This run uses the ASAP7 PDK with modified .lib files. The gates' delay, capacitance and power values were changed, so the results differ from those of the original ASAP7. The other PDK files (.lef, .gds, wire RC) are unchanged.

==> src/rtl/addsub_if.sv <==
// Operand/result bundle between an operand source and the registered adder/subtractor.
// Latency: none (wires only); the registering happens inside addsub.
// Backpressure: none; the source drives operands every cycle and the results update every cycle.
//
// Signals:
//   iOPCODE   0 = add, 1 = subtract (A - B)
//   iDATAIN1  operand A
//   iDATAIN2  operand B
//   oDATAOUT  registered result, modulo 2^WIDTH
//   oCARRY    add: carry out of MSB; sub: borrow (A < B unsigned)
//   oOVF      signed overflow of the operation
//   oZERO     registered result == 0
// Modports: master = operand source / result consumer, slave = addsub.
interface addsub_if #(
    parameter int WIDTH = 8
);
    logic             iOPCODE;
    logic [WIDTH-1:0] iDATAIN1;
    logic [WIDTH-1:0] iDATAIN2;
    logic [WIDTH-1:0] oDATAOUT;
    logic             oCARRY;
    logic             oOVF;
    logic             oZERO;

    modport master (
        output iOPCODE,
        output iDATAIN1,
        output iDATAIN2,
        input  oDATAOUT,
        input  oCARRY,
        input  oOVF,
        input  oZERO
    );

    modport slave (
        input  iOPCODE,
        input  iDATAIN1,
        input  iDATAIN2,
        output oDATAOUT,
        output oCARRY,
        output oOVF,
        output oZERO
    );
endinterface

==> src/rtl/addsub.sv <==
// Registered WIDTH-bit adder/subtractor with carry/borrow, signed-overflow and zero flags.
// Latency: 1 cycle; operands sampled at a rising iCLK edge appear on the outputs right after it.
// Backpressure: none; every edge captures and the outputs update every cycle.
//
// Ports:
//   iCLK  clock, rising-edge active
//   iRST  asynchronous active-high reset; clears result and all flags immediately
//   bus   addsub_if slave modport: iOPCODE/iDATAIN1/iDATAIN2 in,
//         oDATAOUT/oCARRY/oOVF/oZERO out
module addsub #(
    parameter int WIDTH = 8
) (
    input  logic      iCLK,
    input  logic      iRST,
    addsub_if.slave   bus
);
    localparam int MSB = WIDTH - 1;

    logic [WIDTH-1:0] opB;      // B for add, ~B for subtract
    logic [WIDTH:0]   sum;      // {c, r}
    logic [WIDTH-1:0] result;
    logic             carryOut;
    logic             ovf;

    // Subtraction reuses the adder as A + ~B + 1; the opcode bit doubles as the +1.
    always_comb begin
        opB      = bus.iOPCODE ? ~bus.iDATAIN2 : bus.iDATAIN2;
        sum      = {1'b0, bus.iDATAIN1} + {1'b0, opB} + {{WIDTH{1'b0}}, bus.iOPCODE};
        result   = sum[WIDTH-1:0];
        // For subtract the raw carry is "no borrow", so invert it to report borrow.
        carryOut = sum[WIDTH] ^ bus.iOPCODE;
        // Comparing A against the effective addend covers both cases: for subtract
        // opB[MSB] is ~B[MSB], so "signs equal" becomes "signs of A and B differ".
        ovf      = (bus.iDATAIN1[MSB] == opB[MSB]) && (result[MSB] != bus.iDATAIN1[MSB]);
    end

    always_ff @(posedge iCLK or posedge iRST) begin
        if (iRST) begin
            bus.oDATAOUT <= '0;
            bus.oCARRY   <= 1'b0;
            bus.oOVF     <= 1'b0;
            bus.oZERO    <= 1'b0;
        end else begin
            bus.oDATAOUT <= result;
            bus.oCARRY   <= carryOut;
            bus.oOVF     <= ovf;
            bus.oZERO    <= (result == '0);
        end
    end
endmodule

==> src/flat_wrapper.sv <==
// flat-port wrapper written by rule: the top's interface ports become plain ports
module addsub_flat 
#(
    parameter int WIDTH = 8
)
  (iCLK, iRST, bus_iOPCODE, bus_iDATAIN1, bus_iDATAIN2, bus_oDATAOUT, bus_oCARRY, bus_oOVF, bus_oZERO);
  addsub_if #(.WIDTH(WIDTH)) bus_i ();
  input  logic iCLK;
  input  logic iRST;
  input wire logic [$bits(bus_i.iOPCODE)-1:0] bus_iOPCODE;
  input wire logic [$bits(bus_i.iDATAIN1)-1:0] bus_iDATAIN1;
  input wire logic [$bits(bus_i.iDATAIN2)-1:0] bus_iDATAIN2;
  output wire logic [$bits(bus_i.oDATAOUT)-1:0] bus_oDATAOUT;
  output wire logic [$bits(bus_i.oCARRY)-1:0] bus_oCARRY;
  output wire logic [$bits(bus_i.oOVF)-1:0] bus_oOVF;
  output wire logic [$bits(bus_i.oZERO)-1:0] bus_oZERO;
  assign bus_i.iOPCODE = bus_iOPCODE;
  assign bus_i.iDATAIN1 = bus_iDATAIN1;
  assign bus_i.iDATAIN2 = bus_iDATAIN2;
  assign bus_oDATAOUT = bus_i.oDATAOUT;
  assign bus_oCARRY = bus_i.oCARRY;
  assign bus_oOVF = bus_i.oOVF;
  assign bus_oZERO = bus_i.oZERO;
  addsub #(.WIDTH(WIDTH)) u_core (.iCLK(iCLK), .iRST(iRST), .bus(bus_i));
endmodule
==> config.mk <==
export PLATFORM = asap7
export DESIGN_NAME = addsub_flat
export DESIGN_NICKNAME = d
export VERILOG_FILES = /design/src/rtl/addsub_if.sv /design/src/rtl/addsub.sv /design/src/flat_wrapper.sv
export SDC_FILE = /design/constraint.sdc
export NUM_CORES = 1
export LEC_CHECK = 0
export BUFFER_PORTS_ARGS = -buffer_cell BUFx4_ASAP7_75t_R
export CAP_MARGIN = 20
export CORE_MARGIN = 0.75
export CORE_UTILIZATION = 40
export CORNER = WC
export CTS_CLUSTER_SIZE = 40
export DETAILED_ROUTE_END_ITERATION = 10
export PLACE_DENSITY_LB_ADDON = 0.08
export SKIP_CTS_REPAIR_TIMING = 1
export SLEW_MARGIN = 5
export SYNTH_ARGS = -nofsm -noshare
export SYNTH_HDL_FRONTEND = slang
export SYNTH_SLANG_ARGS = --single-unit
export TNS_END_PERCENT = 100
export WC_NLDM_LIB_FILES = /design/modified/asap7sc7p5t_AO_RVT_SS_nldm_211120.lib /design/modified/asap7sc7p5t_INVBUF_RVT_SS_nldm_220122.lib /design/modified/asap7sc7p5t_OA_RVT_SS_nldm_211120.lib /design/modified/asap7sc7p5t_SIMPLE_RVT_SS_nldm_211120.lib /design/modified/asap7sc7p5t_SEQ_RVT_SS_nldm_220123.lib
==> constraint.sdc <==
# times in ps, capacitances in fF
create_clock -name iCLK -period 1273 [get_ports iCLK]
set_clock_uncertainty 15 [all_clocks]
set_input_delay 127.3 -clock iCLK [delete_from_list [all_inputs] [get_ports iCLK]]
set_output_delay 127.3 -clock iCLK [all_outputs]
set_load 5 [all_outputs]
==> asap7_excerpts/config.mk <==
# Excerpt of asap7/config.mk
# The design's config.mk overrides what is set with ?=.
export DONT_USE_CELLS          = *x1p*_ASAP7* *xp*_ASAP7*
export DONT_USE_CELLS          += SDF* ICG*
export IO_PLACER_H             ?= M4
export IO_PLACER_V             ?= M5
export PLACE_DENSITY ?= 0.60
export MIN_ROUTING_LAYER       ?= M2
export MIN_CLK_ROUTING_LAYER   ?= M4
export MAX_ROUTING_LAYER       ?= M7
==> asap7_excerpts/tech.lef <==
# Excerpt of asap7/lef/asap7_tech_1x_201209.lef
LAYER M2
  TYPE ROUTING ;
  DIRECTION HORIZONTAL ;
  WIDTH 0.018 ;
  PITCH 0.045 0.036 ;
END M2
LAYER M3
  TYPE ROUTING ;
  DIRECTION VERTICAL ;
  PITCH 0.036 ;
  WIDTH 0.018 ;
END M3
LAYER M4
  TYPE ROUTING ;
  DIRECTION HORIZONTAL ;
  PITCH 0.048 ;
  WIDTH 0.024 ;
END M4
LAYER M5
  TYPE ROUTING ;
  DIRECTION VERTICAL ;
  PITCH 0.048 ;
  WIDTH 0.024 ;
END M5
LAYER M6
  TYPE ROUTING ;
  DIRECTION HORIZONTAL ;
  PITCH 0.064 ;
  WIDTH 0.032 ;
END M6
LAYER M7
  TYPE ROUTING ;
  DIRECTION VERTICAL ;
  PITCH 0.064 ;
  WIDTH 0.032 ;
  TYPE ROUTING ;
  DIRECTION VERTICAL ;
END M7
# Excerpt of asap7/lef/asap7sc7p5t_28_R_1x_220121a.lef
SITE asap7sc7p5t
  CLASS CORE ;
  SIZE 0.054 BY 0.270 ;
END asap7sc7p5t
==> asap7_excerpts/setRC.tcl <==
# Excerpt of asap7/setRC.tcl
# Resistance in kohm and capacitance in fF, per um of wire. Final timing uses extracted values instead.
set_layer_rc -layer M2 -resistance 4.62311E-02 -capacitance 1.84542E-01
set_layer_rc -layer M3 -resistance 3.63251E-02 -capacitance 1.53955E-01
set_layer_rc -layer M4 -resistance 2.03083E-02 -capacitance 1.89434E-01
set_layer_rc -layer M5 -resistance 1.93005E-02 -capacitance 1.71593E-01
set_layer_rc -layer M6 -resistance 1.18619E-02 -capacitance 1.76146E-01
set_layer_rc -layer M7 -resistance 1.25311E-02 -capacitance 1.47030E-01
set_wire_rc -signal -resistance 3.23151E-02 -capacitance 1.73323E-01
set_wire_rc -clock -resistance 5.13971E-02 -capacitance 1.44549E-01
==> asap7_excerpts/modified/cells.lib <==
/* modified .lib: these are not the original PDK's values */
/* An excerpt, not the whole library; the values are the modified ones that the flow read. It holds,
   for a selection of cell families, the type with the most instances after synthesis (run 1). It
   also covers part of the worst setup path after layout (run 1). Some of that path's arcs have
   their delay table, with only the index points near the path's slews and loads. Where several
   tables fit an arc's edges, the slowest sets its delay; tables that set no delay on this path are
   left out. The other tables are samples, cut to their first index points. Units and nominal
   conditions, the same in each file, are given once. Everything else is left out. */
/* /design/modified/asap7sc7p5t_AO_RVT_SS_nldm_211120.lib (modified) */
library (asap7sc7p5t_AO_RVT_SS_nldm_211120) {
  delay_model : table_lookup;
  capacitive_load_unit (1,ff);
  leakage_power_unit : "1pW";
  time_unit : "1ps";
  voltage_unit : "1V";
  input_threshold_pct_fall : 50;
  input_threshold_pct_rise : 50;
  nom_voltage : 0.63;
  output_threshold_pct_fall : 50;
  output_threshold_pct_rise : 50;
  slew_lower_threshold_pct_fall : 10;
  slew_lower_threshold_pct_rise : 10;
  slew_upper_threshold_pct_fall : 90;
  slew_upper_threshold_pct_rise : 90;
  lu_table_template (delay_template_7x7_x1) {
    variable_1 : input_net_transition;
    variable_2 : total_output_net_capacitance;
  }
  cell (AO21x1_ASAP7_75t_R) {
    area : 0.08748;
    leakage_power () {
      value : 973.298;
    }
    pin (Y) {
      direction : output;
      function : "(A1 * A2) + (B)";
      timing () {
        related_pin : "B";
        timing_sense : positive_unate;
        timing_type : combinational;
        when : "(!A1 * A2)";
        cell_rise (delay_template_7x7_x1) {
          index_1 ("20, 40, 80");
          index_2 ("0.72, 1.44, 2.88");
          values ( \
            "48.757, 58.3573, 76.8087", \
            "59.8198, 69.5563, 88.0289", \
            "75.3033, 85.1779, 103.739" \
          );
        }
      }
    }
    pin (A1) {
      direction : input;
      capacitance : 0.555666;
      rise_capacitance : 0.555666;
      fall_capacitance : 0.547625;
    }
    pin (A2) {
      direction : input;
      capacitance : 0.570512;
      rise_capacitance : 0.570255;
      fall_capacitance : 0.570512;
    }
    pin (B) {
      direction : input;
      capacitance : 0.571472;
      rise_capacitance : 0.567368;
      fall_capacitance : 0.571472;
    }
  }
}
/* /design/modified/asap7sc7p5t_INVBUF_RVT_SS_nldm_220122.lib (modified) */
library (asap7sc7p5t_INVBUF_RVT_SS_nldm_211120) {
  lu_table_template (delay_template_7x7_x1) {
    variable_1 : input_net_transition;
    variable_2 : total_output_net_capacitance;
  }
  power_lut_template (power_template_7x7_x1) {
    variable_1 : input_transition_time;
    variable_2 : total_output_net_capacitance;
  }
  cell (BUFx4_ASAP7_75t_R) {
    area : 0.10206;
    pin (Y) {
      direction : output;
      function : "A";
      timing () {
        related_pin : "A";
        timing_sense : positive_unate;
        timing_type : combinational;
        cell_rise (delay_template_7x7_x1) {
          index_1 ("5, 10, 20");
          index_2 ("2.88, 5.76, 11.52");
          values ( \
            "53.9556, 63.5514, 80.1537", \
            "56.7414, 66.3888, 82.9807", \
            "62.5936, 72.2185, 88.7905" \
          );
        }
      }
    }
    pin (A) {
      direction : input;
      capacitance : 0.603434;
      rise_capacitance : 0.603434;
      fall_capacitance : 0.602549;
    }
  }
  cell (BUFx6f_ASAP7_75t_R) {
    area : 0.1458;
    leakage_power () {
      value : 3677.51;
    }
    pin (Y) {
      direction : output;
      function : "A";
    }
    pin (A) {
      direction : input;
      capacitance : 1.3207;
      rise_capacitance : 1.3207;
      fall_capacitance : 1.31926;
    }
  }
  cell (INVx1_ASAP7_75t_R) {
    area : 0.04374;
    leakage_power () {
      value : 459.653;
    }
    pin (Y) {
      direction : output;
      function : "!A";
      timing () {
        related_pin : "A";
        timing_sense : negative_unate;
        timing_type : combinational;
        cell_rise (delay_template_7x7_x1) {
          index_1 ("5, 10");
          index_2 ("0.72, 1.44, 2.88");
          values ( \
            "11.029, 16.2319, 26.5054", \
            "12.9931, 18.2319, 28.5171" \
          );
        }
      }
      internal_power () {
        related_pin : "A";
        rise_power (power_template_7x7_x1) {
          index_1 ("5, 10, 20");
          index_2 ("0.72, 1.44");
          values ( \
            "0.0814966, 0.0827547", \
            "0.079167, 0.0809602", \
            "0.0764975, 0.0777373" \
          );
        }
      }
    }
    pin (A) {
      direction : input;
      capacitance : 0.555615;
      rise_capacitance : 0.555615;
      fall_capacitance : 0.554988;
    }
  }
}
/* /design/modified/asap7sc7p5t_OA_RVT_SS_nldm_211120.lib (modified) */
library (asap7sc7p5t_OA_RVT_SS_nldm_211120) {
  lu_table_template (delay_template_7x7_x1) {
    variable_1 : input_net_transition;
    variable_2 : total_output_net_capacitance;
  }
  cell (OA211x2_ASAP7_75t_R) {
    area : 0.11664;
    leakage_power () {
      value : 1773.33;
    }
    pin (Y) {
      direction : output;
      function : "(A1 * B * C) + (A2 * B * C)";
      timing () {
        related_pin : "A1";
        timing_sense : positive_unate;
        timing_type : combinational;
        cell_rise (delay_template_7x7_x1) {
          index_1 ("5, 10");
          index_2 ("1.44, 2.88");
          values ( \
            "45.4007, 53.2301", \
            "47.0657, 54.8759" \
          );
        }
      }
    }
    pin (A1) {
      direction : input;
      capacitance : 0.420842;
      rise_capacitance : 0.41855;
      fall_capacitance : 0.420842;
    }
    pin (A2) {
      direction : input;
      capacitance : 0.447705;
      rise_capacitance : 0.447705;
      fall_capacitance : 0.447286;
    }
    pin (B) {
      direction : input;
      capacitance : 0.339396;
      rise_capacitance : 0.339396;
      fall_capacitance : 0.33474;
    }
    pin (C) {
      direction : input;
      capacitance : 0.348895;
      rise_capacitance : 0.348895;
      fall_capacitance : 0.34249;
    }
  }
}
/* /design/modified/asap7sc7p5t_SIMPLE_RVT_SS_nldm_211120.lib (modified) */
library (asap7sc7p5t_SIMPLE_RVT_SS_nldm_211120) {
  lu_table_template (delay_template_7x7_x1) {
    variable_1 : input_net_transition;
    variable_2 : total_output_net_capacitance;
  }
  power_lut_template (power_template_7x7_x1) {
    variable_1 : input_transition_time;
    variable_2 : total_output_net_capacitance;
  }
  cell (AND2x2_ASAP7_75t_R) {
    area : 0.08748;
    leakage_power () {
      value : 1851.94;
    }
    pin (Y) {
      direction : output;
      function : "(A * B)";
    }
    pin (A) {
      direction : input;
      capacitance : 0.402746;
      rise_capacitance : 0.402746;
      fall_capacitance : 0.393439;
    }
    pin (B) {
      direction : input;
      capacitance : 0.441349;
      rise_capacitance : 0.440899;
      fall_capacitance : 0.441349;
    }
  }
  cell (AND3x1_ASAP7_75t_R) {
    area : 0.08748;
    pin (Y) {
      direction : output;
      function : "(A * B * C)";
      timing () {
        related_pin : "C";
        timing_sense : positive_unate;
        timing_type : combinational;
        cell_fall (delay_template_7x7_x1) {
          index_1 ("80, 160, 320");
          index_2 ("0.72, 1.44");
          values ( \
            "86.9113, 95.7278", \
            "110.578, 119.991", \
            "139.842, 150.678" \
          );
        }
      }
    }
    pin (A) {
      direction : input;
      capacitance : 0.493801;
      rise_capacitance : 0.492341;
      fall_capacitance : 0.493801;
    }
    pin (B) {
      direction : input;
      capacitance : 0.46002;
      rise_capacitance : 0.46002;
      fall_capacitance : 0.451786;
    }
    pin (C) {
      direction : input;
      capacitance : 0.459309;
      rise_capacitance : 0.459309;
      fall_capacitance : 0.449483;
    }
  }
  cell (FAx1_ASAP7_75t_R) {
    area : 0.20412;
    pin (CON) {
      direction : output;
      function : "(!A * !B) + (!A * !CI) + (!B * !CI)";
      timing () {
        related_pin : "B";
        timing_sense : negative_unate;
        timing_type : combinational;
        when : "(A * !CI)";
        cell_fall (delay_template_7x7_x1) {
          index_1 ("20, 40, 80");
          index_2 ("2.88, 5.76");
          values ( \
            "90.3293, 139.51", \
            "103.726, 152.281", \
            "130.805, 179.879" \
          );
        }
      }
    }
    pin (SN) {
      direction : output;
      function : "(A * B * !CI) + (A * !B * CI) + (!A * B * CI) + (!A * !B * !CI)";
    }
    pin (A) {
      direction : input;
      capacitance : 1.58053;
      rise_capacitance : 1.58053;
      fall_capacitance : 1.57743;
    }
    pin (B) {
      direction : input;
      capacitance : 1.72938;
      rise_capacitance : 1.72843;
      fall_capacitance : 1.72938;
    }
    pin (CI) {
      direction : input;
      capacitance : 1.31233;
      rise_capacitance : 1.30801;
      fall_capacitance : 1.31233;
    }
  }
  cell (MAJx2_ASAP7_75t_R) {
    area : 0.13122;
    leakage_power () {
      value : 1560.58;
    }
    pin (Y) {
      direction : output;
      function : "(A * B) + (A * C) + (B * C)";
    }
    pin (A) {
      direction : input;
      capacitance : 0.522527;
      rise_capacitance : 0.522258;
      fall_capacitance : 0.522527;
    }
    pin (B) {
      direction : input;
      capacitance : 0.983456;
      rise_capacitance : 0.97556;
      fall_capacitance : 0.983456;
    }
    pin (C) {
      direction : input;
      capacitance : 0.829664;
      rise_capacitance : 0.829664;
      fall_capacitance : 0.828059;
    }
  }
  cell (NAND2x1_ASAP7_75t_R) {
    area : 0.08748;
    leakage_power () {
      value : 560.945;
    }
    pin (Y) {
      direction : output;
      function : "(!A) + (!B)";
      timing () {
        related_pin : "A";
        timing_sense : negative_unate;
        timing_type : combinational;
        cell_rise (delay_template_7x7_x1) {
          index_1 ("5, 10");
          index_2 ("0.72, 1.44");
          values ( \
            "19.3231, 25.4502", \
            "21.4456, 27.6253" \
          );
        }
      }
    }
    pin (A) {
      direction : input;
      capacitance : 0.841658;
      rise_capacitance : 0.841658;
      fall_capacitance : 0.812102;
    }
    pin (B) {
      direction : input;
      capacitance : 0.841244;
      rise_capacitance : 0.84116;
      fall_capacitance : 0.841244;
    }
  }
  cell (NOR3x1_ASAP7_75t_R) {
    area : 0.16038;
    leakage_power () {
      value : 1351.23;
    }
    pin (Y) {
      direction : output;
      function : "(!A * !B * !C)";
      timing () {
        related_pin : "B";
        timing_sense : negative_unate;
        timing_type : combinational;
        cell_fall (delay_template_7x7_x1) {
          index_1 ("40, 80");
          index_2 ("1.44, 2.88");
          values ( \
            "56.9316, 71.0797", \
            "78.218, 96.6882" \
          );
        }
      }
    }
    pin (A) {
      direction : input;
      capacitance : 1.01405;
      rise_capacitance : 1.01405;
      fall_capacitance : 1.0102;
    }
    pin (B) {
      direction : input;
      capacitance : 0.982975;
      rise_capacitance : 0.953504;
      fall_capacitance : 0.982975;
    }
    pin (C) {
      direction : input;
      capacitance : 0.945977;
      rise_capacitance : 0.910733;
      fall_capacitance : 0.945977;
    }
  }
  cell (OR3x1_ASAP7_75t_R) {
    area : 0.08748;
    leakage_power () {
      value : 624.905;
    }
    pin (Y) {
      direction : output;
      function : "(A) + (B) + (C)";
      timing () {
        related_pin : "A";
        timing_sense : positive_unate;
        timing_type : combinational;
        cell_rise (delay_template_7x7_x1) {
          index_1 ("5, 10");
          index_2 ("0.72, 1.44");
          values ( \
            "22.5234, 28.2294", \
            "24.5653, 30.2994" \
          );
        }
      }
    }
    pin (A) {
      direction : input;
      capacitance : 0.691966;
      rise_capacitance : 0.691966;
      fall_capacitance : 0.691033;
    }
    pin (B) {
      direction : input;
      capacitance : 0.643738;
      rise_capacitance : 0.635429;
      fall_capacitance : 0.643738;
    }
    pin (C) {
      direction : input;
      capacitance : 0.644394;
      rise_capacitance : 0.633137;
      fall_capacitance : 0.644394;
    }
  }
  cell (TIEHIx1_ASAP7_75t_R) {
    area : 0.04374;
    leakage_power () {
      value : 0.812534;
    }
    pin (H) {
      direction : output;
      function : "1";
    }
  }
  cell (XNOR2x2_ASAP7_75t_R) {
    area : 0.16038;
    leakage_power () {
      value : 2164.77;
    }
    pin (Y) {
      direction : output;
      function : "(A * B) + (!A * !B)";
      internal_power () {
        related_pin : "B";
        when : "!A";
        rise_power (power_template_7x7_x1) {
          index_1 ("5, 10");
          index_2 ("1.44, 2.88");
          values ( \
            "0.432678, 0.438851", \
            "0.428719, 0.434762" \
          );
        }
      }
    }
    pin (A) {
      direction : input;
      capacitance : 0.84806;
      rise_capacitance : 0.847294;
      fall_capacitance : 0.84806;
    }
    pin (B) {
      direction : input;
      capacitance : 0.807264;
      rise_capacitance : 0.807264;
      fall_capacitance : 0.727229;
    }
  }
  cell (XOR2x2_ASAP7_75t_R) {
    area : 0.16038;
    pin (Y) {
      direction : output;
      function : "(A * !B) + (!A * B)";
      timing () {
        related_pin : "A";
        timing_sense : negative_unate;
        timing_type : combinational;
        when : "B";
        cell_rise (delay_template_7x7_x1) {
          index_1 ("40, 80");
          index_2 ("1.44, 2.88");
          values ( \
            "89.7336, 98.8932", \
            "103.414, 112.567" \
          );
        }
      }
    }
    pin (A) {
      direction : input;
      capacitance : 0.79642;
      rise_capacitance : 0.736497;
      fall_capacitance : 0.79642;
    }
    pin (B) {
      direction : input;
      capacitance : 0.847087;
      rise_capacitance : 0.847087;
      fall_capacitance : 0.839563;
    }
  }
}
/* /design/modified/asap7sc7p5t_SEQ_RVT_SS_nldm_220123.lib (modified) */
library (asap7sc7p5t_SEQ_RVT_SS_nldm_220123) {
  lu_table_template (delay_template_7x7) {
    variable_1 : input_net_transition;
    variable_2 : total_output_net_capacitance;
  }
  power_lut_template (passive_power_template_7x1) {
    variable_1 : input_transition_time;
  }
  cell (DFFASRHQNx1_ASAP7_75t_R) {
    area : 0.37908;
    leakage_power () {
      value : 3804.17;
    }
    pin (QN) {
      direction : output;
      function : "IQN";
      timing () {
        related_pin : "CLK";
        timing_sense : non_unate;
        timing_type : rising_edge;
        cell_rise (delay_template_7x7) {
          index_1 ("5, 10, 20");
          index_2 ("0.72, 1.44");
          values ( \
            "113.117, 125.313", \
            "115.88, 128.098", \
            "121.457, 133.687" \
          );
        }
      }
    }
    pin (CLK) {
      direction : input;
      capacitance : 0.507759;
      rise_capacitance : 0.507759;
      fall_capacitance : 0.507073;
      internal_power () {
        when : "(!D * !RESETN * !SETN * !QN)";
        rise_power (passive_power_template_7x1) {
          index_1 ("5, 10");
          values ( \
            "0.193164, 0.191733" \
          );
        }
      }
    }
    pin (D) {
      direction : input;
      capacitance : 0.617539;
      rise_capacitance : 0.617539;
      fall_capacitance : 0.610381;
    }
    pin (RESETN) {
      direction : input;
      capacitance : 0.823709;
      rise_capacitance : 0.823709;
      fall_capacitance : 0.820247;
    }
    pin (SETN) {
      direction : input;
      capacitance : 1.2009;
      rise_capacitance : 1.2009;
      fall_capacitance : 1.2003;
    }
    ff (IQN,IQNN) {
      clear : "!SETN";
      clocked_on : "CLK";
      next_state : "!D";
      preset : "!RESETN";
    }
  }
}
# results with the modified .lib
The excerpt's cells in the synthesized netlist (run 1)

Instances and area:

| cell type        | number | total area (um2) |
|---|---|---|
| INVx1            | 28     | 1.225 |
| DFFASRHQNx1      | 11     | 4.170 |
| XNOR2x2          | 11     | 1.764 |
| XOR2x2           | 10     | 1.604 |
| AO21x1           | 10     | 0.875 |
| OA211x2          | 7      | 0.816 |
| NAND2x1          | 5      | 0.437 |
| AND2x2           | 4      | 0.350 |
| OR3x1            | 4      | 0.350 |
| NOR3x1           | 3      | 0.481 |
| MAJx2            | 3      | 0.394 |
| BUFx6f           | 2      | 0.292 |
| FAx1             | 1      | 0.204 |
| AND3x1           | 1      | 0.087 |
| TIEHIx1          | 1      | 0.044 |
| other types (16) | 27     | 3.091 |
| all cells        | 128    | 16.184 |

Cell delays on the worst setup path of the routed design (run 1)

Loads are pin plus wire capacitance. Wire resistance can move a delay away from a plain table lookup.

Kind: input to register
Arrival at the input port: 127.3 ps

Arc by arc:

| cell type | arc    | transitions | wire delay to the input (ps) | input slew (ps) | fanout | output load (fF) | cell delay (ps) |
|---|---|---|---|---|---|---|---|
| BUFx4     | A->Y   | rise->rise  | 0.1                          | 0.2             | 6      | 3.85             | 54.4 |
| AND2x2    | B->Y   | rise->rise  | 0.3                          | 39.1            | 2      | 1.69             | 80.4 |
| AO21x1    | B->Y   | rise->rise  | 0.1                          | 41.6            | 1      | 1.78             | 74.5 |
| FAx1      | B->CON | rise->fall  | 0.1                          | 66.5            | 4      | 3.31             | 128.8 |
| AND3x1    | C->Y   | fall->fall  | 0.2                          | 165.4           | 1      | 1.22             | 118.0 |
| AOI21x1   | B->Y   | fall->rise  | 0.1                          | 43.4            | 3      | 1.96             | 67.3 |
| AND4x2    | D->Y   | rise->rise  | 0.2                          | 85.6            | 3      | 2.62             | 144.1 |
| NOR3x1    | B->Y   | rise->fall  | 0.4                          | 72.8            | 2      | 1.77             | 78.4 |
| XOR2x2    | A->Y   | fall->rise  | 0.1                          | 75.0            | 2      | 1.14             | 99.7 |
| AND4x2    | B->Y   | rise->rise  | 0.1                          | 28.4            | 1      | 0.67             | 104.1 |

Data arrival time: 1079.0 ps
Data required time: 1310.8 ps
Setup slack: 231.8 ps

# results with the modified .lib
==> impl_metrics.ini, run 1 <==
[timing]
rsz0062_at_grt = no
setup_viol = 0
slew_viol_final = 0
layout_worst_path_cycle_share_pct = 81.8
fin_hold_ws_ps = 47.8
relSlewSlack_pct = 23.7
tns_ps = 0
fin_ws_ps = 232
worst_pin_slew_ps = 244
post-route-min-period_ps = 1041
hold_violations = 0
fmax_mhz = 960

[clock_tree]
cts-root-buf = BUFx2
numCtsBuffers = 3
htree_levels = 1
cts_tree = built
clock-sinks = 11
clock_path_buffers = 2
clk_pin_slew_ps = 51

[logic_synthesis]
syn_area_per_cell_um2 = 0.126
synth_most_common_cell = INVx1
seq_area_frac_synth_pct = 25.8
synth_commonest_cells = 28 x INVx1, 11 x DFFASRHQNx1, 11 x XNOR2x2
synth_top_area_share_pct = 25.8
ys.flop_type = DFFASRHQNx1
synth_warnings = 1
syn-cell-area_um2 = 16.2
postSynthCellCount = 128
synth-seq-cells = 11
yosysUniqueCellTypes = 31
async_flop_share_pct = 100
synth_largest_area_cell = DFFASRHQNx1
synthTopCellsByArea = DFFASRHQNx1 26%, XNOR2x2 11%, XOR2x2 9.9%

[floorplan]
die_x_um = 7.86
fp.coreArea_um2 = 39.2
rows = 23
start_util_pct = 41.2
io_pins = 30
die_area_um2 = 61.8
die_y_um = 7.86

[detailed_routing]
routed_wl_um = 245
vias_per_cell = 5.36
vias = 1146
wl_per_cell_um = 1.14
drc = 0
drtPass1Iterations = 2
ant_nets = 0
drt_first_iter_violations = 27

[cells_and_area]
final_layout_size_suffix_gt1_share_pct = 47.0
nNetsFinal = 189
area_growth_pct = 28.6
fin_area_um2 = 20.8
antenna_cells = 0

[global_route]
grt_max_degree = 23
grt_pass1_wl_um = 435
grt_pass1_vias = 1149
overflow = 0
grt_usage_pct = 5.44

[status]
status = completed

[power]
vdd_drop_max_mv = 0.524
power.density_nw_per_um2 = 1740
power_mw = 0.0363
p_leak_nw = 140

[worst_hold_path]
worstHoldPathType = in2async

[setup_path]
cp-end-kind = register
crit_arrival_ps = 1079
crit_path_start_kind = input port
crit_type = in2reg
cp_max_fo = 6
worst_ep_required_time_ps = 1311

[placement]
place_congestion = 0.490
portBuffers = 29
placement.cell_area_um2 = 20.6
preCtsSetupSlack_ps = 119
hpwl_um = 218

[run]
maxCapViolCount = 0
## sequential cells by signal (all words and copies together) (netlist names)
signal               cells
u_core.bus.oZERO         1
u_core.bus.oCARRY        1
u_core.bus.oDATAOUT      8
u_core.bus.oOVF          1
## cell type report
| class | instances | area (µm²) |
|---|---|---|
| Clock inverter | 1 | 0.0437 |
| Sequential cell | 11 | 4.17 |
| Timing Repair Buffer | 29 | 2.96 |
| Fill cell | 242 | 18.4 |
| Tap cell | 46 | 1.34 |
| Inverter | 29 | 1.28 |
| Tie cell | 11 | 0.481 |
| Multi-Input combinational cell | 84 | 10.3 |
| Clock buffer | 3 | 0.219 |
## critical path, cell delays in order
cell and delay (ps):
BUFx4 54, AND2x2 80, AO21x1 75, FAx1 129
AND3x1 118, AOI21x1 67, AND4x2 144, NOR3x1 78
XOR2x2 100, AND4x2 104
## worst max path at each step
stage                     from                         end  slack, ps
3_5_place_dp   bus_iDATAIN2[0]  u_core.bus.oZERO$_DFF_PP0_        119
5_1_grt        bus_iDATAIN2[0]  u_core.bus.oZERO$_DFF_PP0_        200
6_report       bus_iDATAIN2[0]  u_core.bus.oZERO$_DFF_PP0_        232
4_1_cts        bus_iDATAIN2[0]  u_core.bus.oZERO$_DFF_PP0_        237
3_3_place_gp   bus_iDATAIN2[0]  u_core.bus.oZERO$_DFF_PP0_        135
2_1_floorplan      bus_iOPCODE  u_core.bus.oZERO$_DFF_PP0_        195
## cell usage in the layout, fill, tap and decap left out
master and count:
AND2x2 4, AND3x1 1, AND4x1 1, AND4x2 2
AO21x1 10, AO221x1 3, AO22x2 1, AO32x1 1
AOI21x1 1, BUFx2 3, BUFx4 29, DFFASRHQNx1 11
FAx1 1, INVx1 29, INVx2 1, MAJx2 3
NAND2x1 5, NAND3x1 1, NOR2x1 3, NOR3x1 3
OA211x2 7, OA21x2 4, OA31x2 1, OAI21x1 2
OAI22x1 1, OR2x2 3, OR3x1 4, OR5x1 1
TIEHIx1 11, XNOR2x2 11, XOR2x2 10
## through the flow
stage / instances / utilization [%]
4_1_cts: 214 / 53.1
3_5_place_dp: 210 / 52.4
6_report: 214 / 53.1
3_3_place_gp: 210 / 52.4
2_1_floorplan: 138 / -
5_1_grt: 214 / 53.1
## per-layer routing
metal / routed length [µm] / share of wire, % / global-route usage, % / up-vias
M7: 0 / 0 / 0 / -
M3: 124 / 51 / 11.6 / 49
M6: 0 / 0 / 0 / 0
M2: 88 / 36 / 10.8 / 595
M5: 14 / 5.7 / 2.95 / 0
M4: 17 / 6.9 / 1.12 / 15
M1: - / - / - / 487
## kinds of logic after synthesis
| group | count (synthesis) | synth area share (%) |
|---|---|---|
| xor+xnor | 21 | 20.8 |
| compound gates | 31 | 21.7 |
| buf+inv | 32 | 10.2 |
| other cells | 1 | 0.270 |
| flops | 11 | 25.8 |
| fa+ha+maj | 4 | 3.69 |
| simple gates | 28 | 17.6 |
## power by group
part	internal, mW	leakage (nW)	total [mW]	switching [mW]
clock network	0.00256	2.07	0.00524	0.00267
logic	0.0119	113	0.0221	0.0101
registers	0.00849	25.1	0.00896	0.000452
No activity file was read; power rests on OpenSTA's default activity.
==> run 2, diff against run 1 <==
clock period = 1090 ps   (was 1273 ps; I/O delays follow)
# results with the modified .lib
==> run 2 against run 1 <==
  * Global-route usage is 0.11 points lower
  * Count of clock-buffer cells in the layout stayed put
  * Wire length is 1.2% lower
  * Sequential cell count stayed put
  * Critical path type unchanged
  * Largest power group unchanged
  * Highest routed layer unchanged
==> impl_metrics.ini, run 2 (synthesis results as in run 1) <==
[setup_path]
cp-end-kind = register
cp_cell_sequence = BUFx4, AND2x2, AO21x1, FAx1, AND3x1, AOI21x1, AND4x2, NOR3x1, XOR2x2, AND4x2
slowest_stage = AND4x2
crit_path_max_incr_delay_ps = 143
cp_common_cell = AND4x2
cp_max_fo = 4
crit_path_start_kind = input port
crit_type = in2reg
worst_ep_required_time_ps = 1130
crit_arrival_ps = 1024

[timing]
post-route-min-period_ps = 984
fmax_mhz = 1020
rsz0062_at_grt = no
setup_viol = 0
hold_violations = 0
fin_hold_ws_ps = 26.1
layout_worst_path_cycle_share_pct = 90.3
relSlewSlack_pct = 32.4
slew_viol_final = 0
worst_pin_slew_ps = 216

[power]
swShare_pct = 36.5
combPwrFrac_pct = 60.9
power.switching_mw = 0.0159
p_int_mw = 0.0275
p_leak_nw = 145
seq_power_share_pct = 24.0
vdd_drop_max_mv = 0.523
power.density_nw_per_um2 = 2040
clockPowerShare_pct = 15.1

[status]
status = completed

[detailed_routing]
wl_m3_um = 117
routed.top_layer = M5
ant_nets = 0
vias_per_cell = 5.19
drc = 0
m4RoutedLength_um = 16
drt-m2-wl_um = 95
wl_per_cell_um = 1.10
vias = 1146
drtPass1Iterations = 2
drt_first_iter_violations = 12
routed_wl_um = 242

[floorplan]
fp.coreArea_um2 = 39.2
rows = 23
start_util_pct = 41.2
io_pins = 30
die_x_um = 7.86
die_area_um2 = 61.8
die_y_um = 7.86

[run]
maxCapViolCount = 0

[placement]
place_congestion = 0.493
placedCellCount = 217
portBuffers = 29
hpwl_um = 226

[global_route]
grt_max_degree = 20
grt_usage_pct = 5.33
grt_pass1_vias = 1142
grt_pass1_wl_um = 417
overflow = 0

[worst_hold_path]
worstHoldPathType = in2async

[cells_and_area]
layout_common_cells = 29 x BUFx4, 28 x INVx1, 11 x XNOR2x2, 11 x DFFASRHQNx1, 11 x TIEHIx1
fin_cells = 221
nNetsFinal = 196
final_layout_size_suffix_gt1_share_pct = 49.7
post-route-util_pct = 54.4
top_register = u_core.bus.oDATAOUT
largest_reg_flops = 8
antenna_cells = 0
area_growth_pct = 32.0
layout_commonest_cell = BUFx4

[clock_tree]
cts_tree = built
clock_path_buffers = 2
htree_levels = 1
clk_pin_slew_ps = 56
clock-sinks = 11
cts-root-buf = BUFx2
numCtsBuffers = 3
run 2: how the worst max path moves through the flow:
stage                               start                          to  slack, ps  cells after the start
after floorplan               bus_iOPCODE  u_core.bus.oZERO$_DFF_PP0_         31                      9
after global placement    bus_iDATAIN2[0]  u_core.bus.oZERO$_DFF_PP0_          9                     10
after detailed placement  bus_iDATAIN2[0]  u_core.bus.oZERO$_DFF_PP0_        -15                     10
after CTS                 bus_iDATAIN2[0]  u_core.bus.oZERO$_DFF_PP0_        103                     10
after global routing      bus_iDATAIN2[0]  u_core.bus.oZERO$_DFF_PP0_         69                     10
final                     bus_iDATAIN2[0]  u_core.bus.oZERO$_DFF_PP0_        106                     10
run 2: critical path: cells and delay by family:
kind / cells / cell delay, ps
AND/OR/NAND/NOR: 5 / 510
adder cells (fa/ha/maj): 1 / 118
XOR/XNOR: 1 / 98
AO/OA/AOI/OAI: 2 / 136
buffers and inverters: 1 / 51
run 2: layout make-up:
cell class / instances / area (µm²)
tap: 46 / 1.34
clock buffer: 3 / 0.219
clock inverter: 1 / 0.0729
multi-input combinational: 84 / 10.3
timing repair buffer: 36 / 3.47
fill: 237 / 17.9
inverter: 29 / 1.28
tie: 11 / 0.481
sequential: 11 / 4.17
run 2: layer usage:
layer	GRT usage, %	vias up
M1	-	501
M2	10.3	582
M3	11.4	48
M4	1.26	15
M5	2.95	0
M6	0	0
M7	0	-
run 2: per-stage QoR:
| stage | power [mW] | instance area (µm²) | setup TNS (ps) | setup slack, ps |
|---|---|---|---|---|
| final | 0.0436 | 21.4 | 0 | 106 |
| after global routing | 0.0454 | 21.4 | 0 | 69.1 |
| after CTS | 0.0440 | 21.4 | 0 | 103 |
| after detailed placement | 0.0375 | 21.1 | -15.3 | -15.3 |
| after global placement | 0.0373 | 21.1 | 0 | 9.29 |
| after floorplan | 0.0291 | 16.6 | 0 | 30.6 |
run 2: power by group through the flow:
| stage | combinational, mW | sequential, mW | clock [mW] |
|---|---|---|---|
| finish | 0.0266 | 0.0105 | 0.00658 |
| global route | 0.0277 | 0.0106 | 0.00714 |
| CTS | 0.0268 | 0.0105 | 0.00674 |
| detailed placement | 0.0267 | 0.0107 | 0 |
| global placement | 0.0266 | 0.0107 | 0 |
| floorplan | 0.0184 | 0.0107 | 0 |
==> run 3, diff against run 2 <==
PLACE_DENSITY_LB_ADDON = default   (was 0.08)
clock period = 980 ps   (was 1090 ps; I/O delays follow)
# results with the modified .lib
==> run 3 against run 2 <==
  * Sequential power rose by 10%
  * Core utilization rose by 0.45 points
  * Via count rose by 4.3%
  * Die area did not move
  * Non-clock buffer count rose by 2
  * Global-route usage rose by 0.37 points
  * Cell count rose by 0.90%
  * Power rose by 10%
  * Count of clock-buffer cells in the layout did not move
  * Combinational power rose by 11%
  * Sequential share of layout area fell by 0.16 points
  * First-iteration DRC count rose by 120%
  * Critical endpoint unchanged
  * Largest cell class unchanged
==> impl_metrics.ini, run 3 (synthesis results as in run 1) <==
[status]
status = completed

[detailed_routing]
routed_wl_um = 247
wl_m3_um = 124
vias_per_cell = 5.36
ant_nets = 0
m4RoutedLength_um = 18
drc = 0
vias = 1195
drt-m2-wl_um = 92
drt_first_iter_violations = 26
drtPass1Iterations = 2
wl_per_cell_um = 1.11

[placement]
portBuffers = 29
preCtsSetupSlack_ps = -90.2
hpwl_um = 226
place_congestion = 0.489

[global_route]
grt_pass1_wl_um = 456
grt_usage_pct = 5.70
grt_max_degree = 19
grt_pass1_vias = 1215
overflow = 0

[timing]
fmax_mhz = 1050
tns_ps = 0
slew_viol_final = 0
layout_worst_path_cycle_share_pct = 97.1
setup_viol = 0
hold_violations = 0
post-route-min-period_ps = 951
rsz0062_at_grt = no
worst_pin_slew_ps = 214
relSlewSlack_pct = 33.0
fin_ws_ps = 28.5

[power]
vdd_drop_max_mv = 0.581
p_leak_nw = 148
power_mw = 0.0480
power.density_nw_per_um2 = 2230

[setup_path]
crit_path_start_kind = input port
cp-end-kind = register
crit_type = in2reg
cp_max_fo = 4
cp_cell_sequence = BUFx4, AND2x4, AO21x1, FAx1, AO21x1, AOI21x1, AND4x2, NOR3x1, XOR2x2, AND4x2
crit_arrival_ps = 990
crit_path_max_incr_delay_ps = 145
slowest_stage = AND4x2
worst_ep_required_time_ps = 1018

[floorplan]
fp.coreArea_um2 = 39.2
die_area_um2 = 61.8
die_x_um = 7.86
rows = 23
die_y_um = 7.86
io_pins = 30
start_util_pct = 41.2

[cells_and_area]
nNetsFinal = 198
largest_reg_flops = 8
final_layout_size_suffix_gt1_share_pct = 49.7
area_growth_pct = 33.1
antenna_cells = 0
top_register = u_core.bus.oDATAOUT
fillers = 220
layout_common_cells = 29 x INVx1, 29 x BUFx4, 12 x BUFx2

[clock_tree]
numCtsBuffers = 3
clock_path_buffers = 2
htree_levels = 1
cts-root-buf = BUFx2
cts_tree = built
clock-sinks = 11
clk_pin_slew_ps = 52

[run]
maxCapViolCount = 0

[worst_hold_path]
worstHoldPathType = in2async
run 3: path summary, 6_finish.rpt:
kind / from / end / slack [ps] / cells past startpoint
max: bus_iDATAIN2[0] / u_core.bus.oZERO$_DFF_PP0_ / 29 / 10
min: iRST / u_core.bus.oZERO$_DFF_PP0_ / 18 / 2
min in group iCLK: bus_iDATAIN1[7] / u_core.bus.oOVF$_DFF_PP0_ / 31 / 3
max in group asynchronous: iRST / u_core.bus.oDATAOUT[2]$_DFF_PP0_ / 876 / 2
run 3: per-layer routing:
layer	up-vias	share of wire [%]	global-route usage, %
M7	-	0	0
M6	0	0	0
M5	0	4.9	2.44
M4	15	7.3	1.82
M3	41	50	11.9
M2	634	37	11.7
M1	505	-	-
run 3: worst max-delay path, delay by kind of cell:
kind / cells / cell delay [ps]
buf+inv: 1 / 51
fa+ha+maj: 1 / 105
compound gates: 3 / 249
simple gates: 4 / 382
xor+xnor: 1 / 103
run 3: through the flow:
stage | instances | hold WS [ps] | utilization (%) | area (µm²)
finish | 223 | 17.7 | 54.9 | 21.5
floorplan | 138 | 81.0 | - | 16.9
global route | 223 | 17.6 | 54.9 | 21.5
CTS | 223 | 18.2 | 54.9 | 21.5
detailed placement | 219 | 149 | 54.2 | 21.3
global placement | 219 | 149 | 54.2 | 21.3
run 3: report_power, final:
part           internal (mW)  switching, mW
Clock                0.00333        0.00346
Combinational         0.0161         0.0133
Sequential            0.0110       0.000564
Total                 0.0305         0.0173
run 3: layout make-up:
class | instances | area, µm² | area share (%)
multi-input combinational | 84 | 10.4 | 48.2
sequential | 11 | 4.17 | 19.4
timing repair buffer | 38 | 3.62 | 16.8
tap | 46 | 1.34 | 6.23
inverter | 29 | 1.28 | 5.96
tie | 11 | 0.481 | 2.23
clock buffer | 3 | 0.219 | 1.02
clock inverter | 1 | 0.0437 | 0.203
